[config.mk]
export PLATFORM = ihp-sg13g2
export DESIGN_NAME = l2_message_responder
export DESIGN_NICKNAME = d
export VERILOG_FILES = /design/src/rtl/l2_message_responder.sv
export SDC_FILE = /design/constraint.sdc
export NUM_CORES = 1
export LEC_CHECK = 0
export CORE_MARGIN = 25
export CORE_UTILIZATION = 60
export CTS_BUF_LIST = sg13g2_buf_4
export DETAILED_ROUTE_END_ITERATION = 6
export DONT_BUFFER_PORTS = 1
export PLACE_DENSITY = 0.8
export SYNTH_ARGS = -nofsm -noshare
export SYNTH_HDL_FRONTEND = slang
export SYNTH_SLANG_ARGS = --single-unit
[constraint.sdc]
create_clock -name clk -period 1.8 [get_ports clk]
set_clock_uncertainty 0.2 [all_clocks]
set_input_delay 0.27 -clock clk [delete_from_list [all_inputs] [get_ports clk]]
set_output_delay 0.27 -clock clk [all_outputs]
set_load 0.1 [all_outputs]
[src/rtl/l2_message_responder.sv]
// L2-side endpoint of the L1->L2 message interface: FIFO, latency FSM, one response per message.
// Optional per-command completion counters are built when L2RESP_STATS_EN is defined.
module l2_message_responder #(
    parameter int FIFO_DEPTH = 4,
    parameter int READ_LAT   = 4,
    parameter int WRITE_LAT  = 2
) (
    input  logic        clk,
    input  logic        rst,
    input  logic        msg_valid,
    input  logic [61:0] L2message,
    output logic        msg_ready,
    output logic        resp_valid,
    input  logic        resp_ready,
    output logic [1:0]  resp_cmd,
    output logic [59:0] resp_addr,
    output logic [1:0]  resp_result,
    output logic        processing,
    output logic [31:0] rd_count,
    output logic [31:0] rdown_count,
    output logic [31:0] wr_count,
    output logic [31:0] rtn_count
);

    localparam int PTR_W   = (FIFO_DEPTH > 1) ? $clog2(FIFO_DEPTH) : 1;
    localparam int CNT_W   = PTR_W + 1;
    localparam int MAX_LAT = (READ_LAT > WRITE_LAT) ? READ_LAT : WRITE_LAT;
    localparam int LAT_W   = $clog2(MAX_LAT + 1);

    typedef enum logic [1:0] {IDLE, WAIT, RESP} state_t;

    state_t             state;
    logic [LAT_W-1:0]   lat_cnt;
    logic [61:0]        mem [FIFO_DEPTH];
    logic [PTR_W-1:0]   wr_ptr;
    logic [PTR_W-1:0]   rd_ptr;
    logic [CNT_W-1:0]   fifo_cnt;
    logic [61:0]        head;
    logic               full;
    logic               push;
    logic               pop;
    logic               resp_done;

    function automatic logic [31:0] sat_inc(input logic [31:0] v);
        return (v == 32'hFFFF_FFFF) ? v : v + 32'd1;
    endfunction

    assign full       = (fifo_cnt == CNT_W'(FIFO_DEPTH));
    assign msg_ready  = !full;
    assign push       = msg_valid && msg_ready;
    assign pop        = (state == IDLE) && (fifo_cnt != '0);
    assign head       = mem[rd_ptr];
    assign processing = (state != IDLE) || (fifo_cnt != '0);
    assign resp_done  = (state == RESP) && resp_valid && resp_ready;

    // Message storage is data only; occupancy is tracked by pointers and count.
    always_ff @(posedge clk) begin
        if (push)
            mem[wr_ptr] <= L2message;
    end

    always_ff @(posedge clk) begin
        if (rst) begin
            wr_ptr   <= '0;
            rd_ptr   <= '0;
            fifo_cnt <= '0;
        end else begin
            if (push)
                wr_ptr <= wr_ptr + PTR_W'(1);
            if (pop)
                rd_ptr <= rd_ptr + PTR_W'(1);
            case ({push, pop})
                2'b10:   fifo_cnt <= fifo_cnt + CNT_W'(1);
                2'b01:   fifo_cnt <= fifo_cnt - CNT_W'(1);
                default: fifo_cnt <= fifo_cnt;
            endcase
        end
    end

    always_ff @(posedge clk) begin
        if (rst) begin
            state       <= IDLE;
            lat_cnt     <= '0;
            resp_valid  <= 1'b0;
            resp_cmd    <= 2'd0;
            resp_addr   <= 60'd0;
            resp_result <= 2'd0;
        end else begin
            case (state)
                IDLE: begin
                    if (fifo_cnt != '0) begin
                        resp_cmd    <= head[1:0];
                        resp_addr   <= head[61:2];
                        resp_result <= head[1] ? 2'd1 : 2'd0;
                        lat_cnt     <= head[1] ? LAT_W'(READ_LAT) : LAT_W'(WRITE_LAT);
                        state       <= WAIT;
                    end
                end
                WAIT: begin
                    lat_cnt <= lat_cnt - LAT_W'(1);
                    if (lat_cnt == LAT_W'(1)) begin
                        resp_valid <= 1'b1;
                        state      <= RESP;
                    end
                end
                RESP: begin
                    if (resp_ready) begin
                        resp_valid <= 1'b0;
                        state      <= IDLE;
                    end
                end
                default: state <= IDLE;
            endcase
        end
    end

`ifdef L2RESP_STATS_EN
    always_ff @(posedge clk) begin
        if (rst) begin
            rd_count    <= 32'd0;
            rdown_count <= 32'd0;
            wr_count    <= 32'd0;
            rtn_count   <= 32'd0;
        end else if (resp_done) begin
            case (resp_cmd)
                2'd0:    rtn_count   <= sat_inc(rtn_count);
                2'd1:    wr_count    <= sat_inc(wr_count);
                2'd2:    rd_count    <= sat_inc(rd_count);
                default: rdown_count <= sat_inc(rdown_count);
            endcase
        end
    end
`else
    assign rd_count    = 32'd0;
    assign rdown_count = 32'd0;
    assign wr_count    = 32'd0;
    assign rtn_count   = 32'd0;

    logic unused_stats;
    assign unused_stats = resp_done ^ (|sat_inc(32'd0));
`endif

endmodule

==> flow_metrics.py, run 1 <==
metrics = {
    "cts": {
        "htreeDepth": 3,
        "cts.path.max_buffers": 3,
        "worstSkewPairLatency_ns": 0.40,
        "root_buf_cell": "buf_4",
        "cts-buffers-inserted": 64,
        "clock-sinks": 325,
        "cts.clk_slew.worst_paths_ns": 0.05,
        "cts_tree": "done",
    },
    "finish": {
        "fin_nets": 1589,
        "relative_area_change_from_synthesis_to_final_layout_pct": 13.6,
        "drive_above_1_share": 0.0886,
        "fin_cells": 1557,
        "n_antenna_cell": 0,
    },
    "route": {
        "wl_per_cell_um": 29.6,
        "route.detailed.drc": 0,
        "metal3WireLength_um": 21300,
        "vias_after_detailed_routing": 8062,
        "drt_pre_antenna_iters": 4,
        "post_drt_via_cell_ratio": 5.18,
        "wl_metal4_um": 244,
        "metal2_length_um": 24500,
        "postRouteWirelength_um": 46100,
        "first_iteration_detailed_routing_drc_count": 295,
        "drtAntennaViolNets": 0,
    },
    "synthesis": {
        "synth.avg_cell_area_um2": 26.9,
        "synth_area_mm2": 0.0276,
        "yosysUniqueCellTypes": 33,
        "post_synthesis_instance_total": 1026,
        "post-synth-top-area-cell": "dfrbpq_1",
        "post_synth_and_or_nand_nor_area_fraction": 0.0354,
        "synth.area.top_cells": "dfrbpq_1 (58%), mux2_1 (16%), mux4_1 (8.5%)",
        "synthXorXnorAreaFrac": 0.00315,
        "synth_comb_area_leader": "multiplexers",
        "synth_compound_area_frac": 0.0345,
        "yosysSeqAreaShare": 0.576,
        "synth-main-ff-cell": "dfrbpq_1",
        "number_of_warning_messages_in_the_yosys_log": 1,
        "yosysTopAreaCellShare": 0.576,
        "synth_mux_area_frac": 0.248,
        "ys_ff_latch": 325,
    },
    "worst_setup_path": {
        "worst_r2r_endpoint": "mem[0][2]$_DFFE_PP_",
        "worst_ep_arrival_time_ns": 1.76,
        "crit_chain": "dlygate4sd3_1, buf_1, buf_2, nor3_2, buf_2, buf_2, and2_1, a21o_1",
        "setup.worst_path.class": "in2reg",
        "path_max_fanout": 8,
        "worst_setup_path_end_kind": "flip-flop",
        "critical-path-max-stage-delay_ns": 0.42,
        "critical_path.reg2reg.startpoint": "fifo_cnt[1]$_SDFFE_PP0P_",
        "worst_path_slowest_cell": "dlygate4sd3_1",
        "cpMostUsedCell": "buf_2",
        "critical_path_required_ns": 1.88,
        "worst-r2r-cell-count": 6,
        "crit_path_start_kind": "primary input",
        "r2r_setup_slack_ns": 0.20,
    },
    "timing": {
        "layout_min_cycle_time_ns": 1.68,
        "setup_total_negative_slack_ns": 0,
        "report.final.hold_viol_count": 0,
        "clock.fmax_mhz": 595,
        "slew_violations": 0,
        "unrepaired_setup_endpoints_after_global_routing": "false",
        "tightestPinTransition_ns": 0.503,
        "final_min_period_over_clock_period": 0.933,
        "fanout_violations": 0,
        "finalSetupViolCount": 0,
        "timing.max_slew.rel_slack": 0.799,
        "setup_ws_ns": 0.120,
    },
    "placement": {
        "place_worst_setup_slack_ns": 0.216,
        "place.detailed.instances": 1388,
        "post-dp-hpwl_um": 36100,
        "finalWeightedCongestion": 0.610,
        "port_buffers": 0,
    },
    "run": {
        "drv.max_cap_violation_count": 0,
    },
    "hold_path": {
        "worst_hold_path.endpoint": "resp_cmd[1]$_SDFFE_PP0P_",
        "hp-class": "reg2reg",
        "hold_path_depth": 1,
        "min_from": "resp_cmd[1]$_SDFFE_PP0P_",
    },
    "pwr": {
        "power.leakage_nw": 1090,
        "p_per_area_mw_per_mm2": 708,
        "total_power_mw": 22.2,
        "vdd_drop_max_mv": 5.64,
    },
    "outcome": {
        "status": "complete, no violations",
    },
    "floorplanning": {
        "top_level_ports": 261,
        "chipHeight_um": 265,
        "coreArea_mm2": 0.0453,
        "die_span_in_x_um": 265,
        "row_count": 56,
        "floorplan.tapcells": 0,
        "area_of_the_die_mm2": 0.0700,
        "start_util": 0.610,
    },
    "global_route": {
        "track_usage": 0.0851,
        "globalRoute.totalOverflow": 0,
        "number_of_antenna_violations_at_the_first_check_in_global_routing": 0,
        "maximum_number_of_pins_on_one_net_before_global_route_repair": 18,
        "grt_first_pass_wirelength_um": 68800,
        "vias_in_the_first_global_route": 9046,
    },
}
-- how the worst max path moves through the flow --
stage / end / start / cells after the start / slack [ns]
after floorplan: processing / fifo_cnt[0]$_SDFFE_PP0P_ / 3 / 0.39
after global placement: resp_addr[22]$_SDFFE_PP0P_ / state[0]$_SDFFE_PP0P_ / 6 / 0.27
after detailed placement: mem[0][25]$_DFFE_PP_ / fifo_cnt[1]$_SDFFE_PP0P_ / 6 / 0.22
after CTS: msg_ready / fifo_cnt[2]$_SDFFE_PP0P_ / 3 / 0.02
after global routing: processing / fifo_cnt[1]$_SDFFE_PP0P_ / 3 / 0.03
final: resp_addr[42]$_SDFFE_PP0P_ / rst / 8 / 0.12
-- stage by stage --
step           utilization  instance area (um^2)  hold slack [ns]
2_1_floorplan            -                 30900           0.0987
3_3_place_gp         0.643                 29100           0.0994
3_5_place_dp         0.643                 29100            0.102
4_1_cts              0.692                 31300            0.114
5_1_grt              0.693                 31400            0.125
6_report             0.693                 31400            0.111
-- cells in the final DEF, fill, tap and decap left out --
master,n
nor4_1,2
a21oi_1,7
nor2_2,3
a21oi_2,1
and3_1,1
dfrbpq_1,325
mux2_1,248
or2_1,2
nor3_1,3
mux4_1,62
nand3_1,4
xnor2_1,5
nand2_1,2
dlygate4sd3_1,65
tielo,129
inv_2,13
inv_1,29
nand3b_1,5
nor3_2,2
a21o_1,63
tiehi,325
buf_1,54
nor2b_1,4
buf_4,79
nor2_1,10
a221oi_1,2
and2_1,63
o21ai_1,5
or3_1,2
and4_1,1
buf_8,5
buf_2,35
xor2_1,1
-- routing by layer --
| metal | vias up | GRT usage | part of all wire |
|---|---|---|---|
| Metal1 | 4426 | - | - |
| Metal2 | 3586 | 0.206 | 0.53 |
| Metal3 | 50 | 0.141 | 0.46 |
| Metal4 | 0 | 0 | 0.0053 |
| Metal5 | - | 0 | 0 |
-- cell families after synthesis --
family          after synthesis
compound gates               78
flops                       325
simple gates                104
xor+xnor                      6
buf+inv                     201
mux                         310
other cells                   2
-- final cells by class --
class                   count  area [um^2]
repair buffers            173         2090
clock inverters            35          212
tie cells                 454         3290
inverters                   7         39.9
multi-input cells         498         8880
clock buffers              65          943
flip-flops and latches    325        15900
fillers                  1857        13900
-- Yosys cell counts (2+ instances only) --
library cell and n:
nor2_2 3, nand3_1 4, nor3_2 2, nor2b_1 4, nor4_1 2, a21oi_1 7
xnor2_1 5, inv_1 6, buf_8 6, a221oi_1 2, buf_1 138, or3_1 2
a21o_1 63, nand2_1 2, buf_4 11, buf_2 8, buf_16 31, or2_1 2
mux2_1 248, nand3b_1 5, mux4_1 62, and2_1 63, dfrbpq_1 325, nor3_1 3
o21ai_1 5, nor2_1 10
-- sequential cells by signal (all words and copies together) (netlist names), named ones only --
register and cells:
resp_addr 60, state 2, fifo_cnt 3, mem 248, rd_ptr 2, lat_cnt 3
resp_cmd 2, resp_valid 1, wr_ptr 2
-- worst max-delay path: cells and delay by family --
| kind | cells | cell delay [ns] |
|---|---|---|
| AND/OR/NAND/NOR | 2 | 0.30 |
| buffers and inverters | 5 | 1.12 |
| AO/OA/AOI/OAI | 1 | 0.07 |
-- repair_timing --
| item | in CTS | in global routing |
|---|---|---|
| hold endpoints to repair | 265 | 0 |
| hold buffers | 65 | 0 |
| setup endpoints to repair | 0 | 27 |
| setup buffers | 0 | 2 |
| gates resized for setup | 0 | 6 |
-- power breakdown --
part / switching (mW) / total [mW] / internal (mW)
Sequential: 2.22 / 14.8 / 12.6
Clock: 1.70 / 3.10 / 1.40
Combinational: 1.94 / 4.30 / 2.37
Total: 5.85 / 22.2 / 16.4
(Power assumes the default switching activity.)
==> inputs of run 2 (changes only) <==
--- a/config.mk
+++ b/config.mk
@@ -11,6 +11,7 @@
 export DETAILED_ROUTE_END_ITERATION = 6
 export DONT_BUFFER_PORTS = 1
 export PLACE_DENSITY = 0.8
+export SETUP_SLACK_MARGIN = 0.4
 export SYNTH_ARGS = -nofsm -noshare
 export SYNTH_HDL_FRONTEND = slang
 export SYNTH_SLANG_ARGS = --single-unit
==> run 2 against run 1 <==
Against the previous run: total power up 3.9%; sequential power about the same; combinational power up 17%; worst setup slack better by 0.13 ns; via count up 5.9%.
==> flow_metrics.py, run 2 (same netlist as run 1, synthesis figures left out) <==
metrics = {
    "worst_setup_path": {
        "worst_ep_arrival_time_ns": 1.63,
        "worst_r2r_endpoint": "wr_ptr[1]$_SDFFE_PP0P_",
        "setup.worst_path.class": "reg2reg",
        "path_max_fanout": 5,
        "critical_path_required_ns": 1.88,
        "r2r_setup_slack_ns": 0.25,
        "critical_path.reg2reg.startpoint": "fifo_cnt[1]$_SDFFE_PP0P_",
        "crit_path_start_kind": "flip-flop",
        "worst-r2r-cell-count": 12,
        "worst_setup_path_end_kind": "flip-flop",
    },
    "floorplanning": {
        "row_count": 56,
        "start_util": 0.610,
        "coreArea_mm2": 0.0453,
        "top_level_ports": 261,
        "chipHeight_um": 265,
        "area_of_the_die_mm2": 0.0700,
        "floorplan.tapcells": 0,
        "die_span_in_x_um": 265,
    },
    "timing": {
        "setup_total_negative_slack_ns": 0,
        "layout_min_cycle_time_ns": 1.55,
        "report.final.hold_viol_count": 0,
        "unrepaired_setup_endpoints_after_global_routing": "true",
        "timing.max_slew.rel_slack": 0.873,
        "clock.fmax_mhz": 643,
        "final_min_period_over_clock_period": 0.864,
        "tightestPinTransition_ns": 0.318,
        "slew_violations": 0,
        "finalSetupViolCount": 0,
        "setup_ws_ns": 0.245,
        "fanout_violations": 0,
    },
    "cts": {
        "clock-sinks": 325,
        "cts_tree": "done",
        "root_buf_cell": "buf_4",
        "cts.clk_slew.worst_paths_ns": 0.05,
        "cts-buffers-inserted": 65,
        "htreeDepth": 3,
        "worstSkewPairLatency_ns": 0.40,
        "cts.path.max_buffers": 3,
    },
    "hold_path": {
        "min_from": "mem[2][45]$_DFFE_PP_",
        "hold_path_depth": 1,
        "hp-class": "reg2reg",
        "worst_hold_path.endpoint": "mem[2][45]$_DFFE_PP_",
    },
    "global_route": {
        "maximum_number_of_pins_on_one_net_before_global_route_repair": 18,
        "track_usage": 0.0853,
        "globalRoute.totalOverflow": 0,
        "number_of_antenna_violations_at_the_first_check_in_global_routing": 0,
        "vias_in_the_first_global_route": 9155,
        "grt_first_pass_wirelength_um": 69200,
    },
    "route": {
        "wl_metal4_um": 375,
        "first_iteration_detailed_routing_drc_count": 322,
        "metal2_length_um": 26100,
        "metal3WireLength_um": 22500,
        "drtAntennaViolNets": 0,
        "post_drt_via_cell_ratio": 5.25,
        "postRouteWirelength_um": 49000,
        "wl_per_cell_um": 30.2,
        "drt_pre_antenna_iters": 4,
        "vias_after_detailed_routing": 8534,
        "route.detailed.drc": 0,
    },
    "placement": {
        "placement.cell_area_mm2": 0.0290,
        "place.detailed.instances": 1387,
        "post-dp-hpwl_um": 35400,
        "finalWeightedCongestion": 0.624,
        "place_worst_setup_slack_ns": 0.203,
        "port_buffers": 0,
    },
    "finish": {
        "largest-register": "mem",
        "multi_input_area_mm2": 0.00890,
        "relative_area_change_from_synthesis_to_final_layout_pct": 24.3,
        "n_antenna_cell": 0,
        "fin_cells": 1624,
        "layout.cells.most_common_list": "tiehi (325), dfrbpq_1 (258), mux2_1 (248)",
        "layout_top_registers": "mem: 248 flops, resp_addr: 60 flops",
        "drive_above_1_share": 0.167,
        "num-fill-cells": 1653,
        "layout.cell_area.non_filler_mm2": 0.0343,
        "largest_register_ff_count": 248,
        "fin_nets": 1653,
        "sequential_cell_area_mm2": 0.0160,
        "final_common_cell": "tiehi",
    },
    "pwr": {
        "internal-power_mw": 17.0,
        "power.leakage_nw": 990,
        "power.combinational.fraction": 0.218,
        "clock_power_share": 0.135,
        "power.share.sequential": 0.646,
        "p_per_area_mw_per_mm2": 672,
        "switchingPower_mw": 6.06,
        "vdd_drop_max_mv": 9.92,
        "total_power_mw": 23.1,
        "power.share.switching": 0.263,
    },
    "outcome": {
        "status": "complete, no violations",
    },
    "run": {
        "drv.max_cap_violation_count": 0,
    },
}
[run 2: per-stage QoR]
stage	hold slack, ns	utilization
3_5_place_dp	0.108	0.641
2_1_floorplan	0.0987	-
3_3_place_gp	0.100	0.641
5_1_grt	0.103	0.758
6_report	0.120	0.758
4_1_cts	0.123	0.696
[run 2: how the worst max path moves through the flow]
stage / from / to / cells after the start
2_1_floorplan: resp_cmd[1]$_SDFFE_PP0P_ / resp_result[0] / 1
3_3_place_gp: fifo_cnt[1]$_SDFFE_PP0P_ / resp_addr[22]$_SDFFE_PP0P_ / 6
3_5_place_dp: fifo_cnt[1]$_SDFFE_PP0P_ / mem[0][37]$_DFFE_PP_ / 6
4_1_cts: fifo_cnt[0]$_SDFFE_PP0P_ / processing / 2
5_1_grt: fifo_cnt[1]$_SDFFE_PP0P_ / wr_ptr[1]$_SDFFE_PP0P_ / 12
6_report: fifo_cnt[1]$_SDFFE_PP0P_ / wr_ptr[1]$_SDFFE_PP0P_ / 12
[run 2: critical path, stage by stage, from the launching register on]
cell      delay, ns
dfrbpq_2       0.20
buf_1          0.09
nor2_2         0.10
a21oi_2        0.11
buf_1          0.09
buf_1          0.07
buf_1          0.07
buf_1          0.07
buf_1          0.08
buf_1          0.08
buf_1          0.07
a21o_1         0.14
a21oi_2        0.08
[run 2: layout make-up]
| cell class | count | area share |
|---|---|---|
| Clock buffer | 65 | 0.0275 |
| Clock inverter | 39 | 0.00655 |
| Inverter | 7 | 0.00116 |
| Multi-Input combinational cell | 498 | 0.259 |
| Sequential cell | 325 | 0.467 |
| Tie cell | 454 | 0.0959 |
| Timing Repair Buffer | 236 | 0.143 |
[run 2: timing repair]
item | 4_1_cts | 5_1_grt
endpoints found under the setup margin | 294 | 356
hold buffers | 65 | 0
hold endpoints to repair | 278 | 0
pin swaps | 8 | 11
resized for setup | 66 | 264
setup buffers | 8 | 58
[run 2: power by group through the flow]
stage	clock, mW	sequential (mW)	combinational, mW
after floorplan	0	14.6	3.93
after global placement	0	14.9	4.04
after detailed placement	0	15.0	4.11
after CTS	3.13	14.9	4.35
after global routing	3.44	15.1	5.37
final	3.12	14.9	5.04
[run 2: per-layer routing]
metal,vias to the layer above,global-route usage,part of all wire
Metal1,4549,-,-
Metal3,67,0.146,0.46
Metal5,-,0,0.00025
Metal2,3914,0.201,0.53
Metal4,4,0,0.0077
==> inputs of run 3 (changes only) <==
--- a/config.mk
+++ b/config.mk
@@ -7,7 +7,7 @@
 export LEC_CHECK = 0
 export CORE_MARGIN = 25
 export CORE_UTILIZATION = 60
-export CTS_BUF_LIST = sg13g2_buf_4
+export CTS_BUF_LIST = sg13g2_buf_8
 export DETAILED_ROUTE_END_ITERATION = 6
 export DONT_BUFFER_PORTS = 1
 export PLACE_DENSITY = 0.8
==> run 3 against run 2 <==
Against the previous run: flip-flop and latch count unchanged; largest power group unchanged; register-to-register slack better by 0.13 ns; first-iteration DRC count down 24%; critical endpoint is now mem[3][11]$_DFFE_PP_; maximum frequency up 8.8%; sequential power about the same.
==> flow_metrics.py, run 3 (same netlist as run 1, synthesis figures left out) <==
metrics = {
    "timing": {
        "setup_total_negative_slack_ns": 0,
        "clock.fmax_mhz": 700,
        "timing.max_slew.rel_slack": 0.808,
        "layout_min_cycle_time_ns": 1.43,
        "fanout_violations": 0,
        "tightestPinTransition_ns": 0.482,
        "report.final.hold_viol_count": 0,
        "finalSetupViolCount": 0,
        "slew_violations": 0,
        "unrepaired_setup_endpoints_after_global_routing": "true",
        "final_min_period_over_clock_period": 0.794,
    },
    "cts": {
        "clock-sinks": 325,
        "cts.clk_slew.worst_paths_ns": 0.03,
        "cts_tree": "done",
        "htreeDepth": 3,
        "worstSkewPairLatency_ns": 0.30,
        "cts-buffers-inserted": 50,
        "root_buf_cell": "buf_8",
        "cts.path.max_buffers": 3,
    },
    "worst_setup_path": {
        "worst_path_dominant_cell_family": "buffers and inverters",
        "worst_r2r_endpoint": "mem[3][11]$_DFFE_PP_",
        "critical-path-max-stage-delay_ns": 0.20,
        "worst_setup_path_end_kind": "flip-flop",
        "worst_path_slowest_cell": "dfrbpq_2",
        "setup.worst_path.end": "mem[3][11]$_DFFE_PP_",
        "setup.worst_path.class": "reg2reg",
        "critical_path_depth_in_cells": 7,
        "crit_path_start_kind": "flip-flop",
        "critical_path_required_ns": 1.77,
        "cp.buffers_inverters": 4,
        "startpoint": "fifo_cnt[2]$_SDFFE_PP0P_",
        "worst-r2r-cell-count": 7,
        "critical_path.reg2reg.startpoint": "fifo_cnt[2]$_SDFFE_PP0P_",
        "r2r_setup_slack_ns": 0.37,
        "crit_chain": "buf_2, a21oi_2, buf_1, and3_2, buf_8, buf_4, mux2_1",
        "path_max_fanout": 6,
        "worst_ep_arrival_time_ns": 1.40,
    },
    "finish": {
        "relative_area_change_from_synthesis_to_final_layout_pct": 18.0,
        "multi_input_area_mm2": 0.00889,
        "fin_nets": 1602,
        "drive_above_1_share": 0.110,
        "num-fill-cells": 1809,
        "layout_top_registers": "mem: 248 flops, resp_addr: 60 flops",
        "sequential_cell_area_mm2": 0.0159,
        "final_common_cell": "tiehi",
        "n_antenna_cell": 0,
        "layout.cells.most_common_list": "tiehi (325), dfrbpq_1 (319), mux2_1 (248)",
        "largest-register": "mem",
        "largest_register_ff_count": 248,
    },
    "global_route": {
        "track_usage": 0.0855,
        "globalRoute.totalOverflow": 0,
        "grt_first_pass_wirelength_um": 69100,
        "vias_in_the_first_global_route": 9031,
        "maximum_number_of_pins_on_one_net_before_global_route_repair": 16,
        "number_of_antenna_violations_at_the_first_check_in_global_routing": 0,
    },
    "floorplanning": {
        "coreArea_mm2": 0.0453,
        "top_level_ports": 261,
        "area_of_the_die_mm2": 0.0700,
        "die_span_in_x_um": 265,
        "chipHeight_um": 265,
        "start_util": 0.610,
        "row_count": 56,
        "floorplan.tapcells": 0,
    },
    "run": {
        "drv.max_cap_violation_count": 0,
    },
    "route": {
        "top_layer": "Metal4",
        "first_iteration_detailed_routing_drc_count": 245,
        "wl_per_cell_um": 30.4,
        "route.detailed.drc": 0,
        "vias_after_detailed_routing": 8129,
        "metal2_length_um": 24600,
        "postRouteWirelength_um": 46800,
        "post_drt_via_cell_ratio": 5.27,
        "drtAntennaViolNets": 0,
        "wl_metal4_um": 148,
        "metal3WireLength_um": 22100,
        "drt_pre_antenna_iters": 4,
    },
    "placement": {
        "post-dp-hpwl_um": 35400,
        "finalWeightedCongestion": 0.624,
        "port_buffers": 0,
    },
    "outcome": {
        "status": "complete, no violations",
    },
    "hold_path": {
        "min_from": "msg_valid",
        "hp-class": "in2reg",
    },
    "pwr": {
        "total_power_mw": 23.6,
        "power.leakage_nw": 1050,
        "p_per_area_mw_per_mm2": 725,
        "vdd_drop_max_mv": 9.73,
    },
}
-- run 3: changes by cell type in the layout (fill, tap and decap cells not counted), sizes merged --
| cell | before | now |
|---|---|---|
| dlygate4sd3 | 65 | 68 |
| inv | 46 | 7 |
| buf | 236 | 190 |
-- run 3: power breakdown --
part	switching, mW	total, mW	internal, mW
registers	2.22	14.8	12.6
clock network	1.77	4.13	2.37
logic	2.02	4.65	2.63
total	6.00	23.6	17.6
-- run 3: timing repair --
| action | in CTS | in global routing |
|---|---|---|
| endpoints found under the hold margin | 263 | 0 |
| endpoints found under the setup margin | 291 | 289 |
| pin swaps | 6 | 7 |
| gates resized for setup | 49 | 107 |
| hold buffers | 68 | 0 |
| gates cloned | 0 | 0 |
| setup buffers | 9 | 18 |
-- run 3: worst register-to-register path, stage by stage, from the launching register on --
cell	delay (ns)
dfrbpq_2	0.20
buf_2	0.09
a21oi_2	0.12
buf_1	0.11
and3_2	0.19
buf_8	0.12
buf_4	0.12
mux2_1	0.17
-- run 3: area by class of cell --
type / count / share of cell area
clock buffers: 58 / 0.0420
multi-input cells: 498 / 0.273
repair buffers: 200 / 0.0944
tie cells: 454 / 0.101
inverters: 7 / 0.00122
flip-flops and latches: 325 / 0.489
-- run 3: metrics by stage --
stage	cell area, um^2	std cells	hold WS [ns]	util	worst slack, ns
6_report	32600	1542	0.0990	0.720	0.371
5_1_grt	32600	1542	0.0924	0.720	0.309
2_1_floorplan	30900	1478	0.0987	-	0.461
3_3_place_gp	29000	1387	0.100	0.641	0.264
3_5_place_dp	29000	1387	0.108	0.641	0.203
4_1_cts	31700	1522	0.0779	0.700	0.335
-- run 3: per-layer routing --
metal   vias up  track usage
Metal5        -            0
Metal4        0            0
Metal3       39        0.146
Metal2     3660        0.201
Metal1     4430            -
-- run 3: worst min-delay path by stage --
stage / end / slack (ns) / cells past startpoint
3_3_place_gp: resp_cmd[1]$_SDFFE_PP0P_ / 0.10 / 1
3_5_place_dp: resp_cmd[1]$_SDFFE_PP0P_ / 0.11 / 1
5_1_grt: resp_addr[24]$_SDFFE_PP0P_ / 0.09 / 4
4_1_cts: fifo_cnt[1]$_SDFFE_PP0P_ / 0.08 / 3
6_report: fifo_cnt[1]$_SDFFE_PP0P_ / 0.1 / 3
2_1_floorplan: mem[1][52]$_DFFE_PP_ / 0.1 / 1
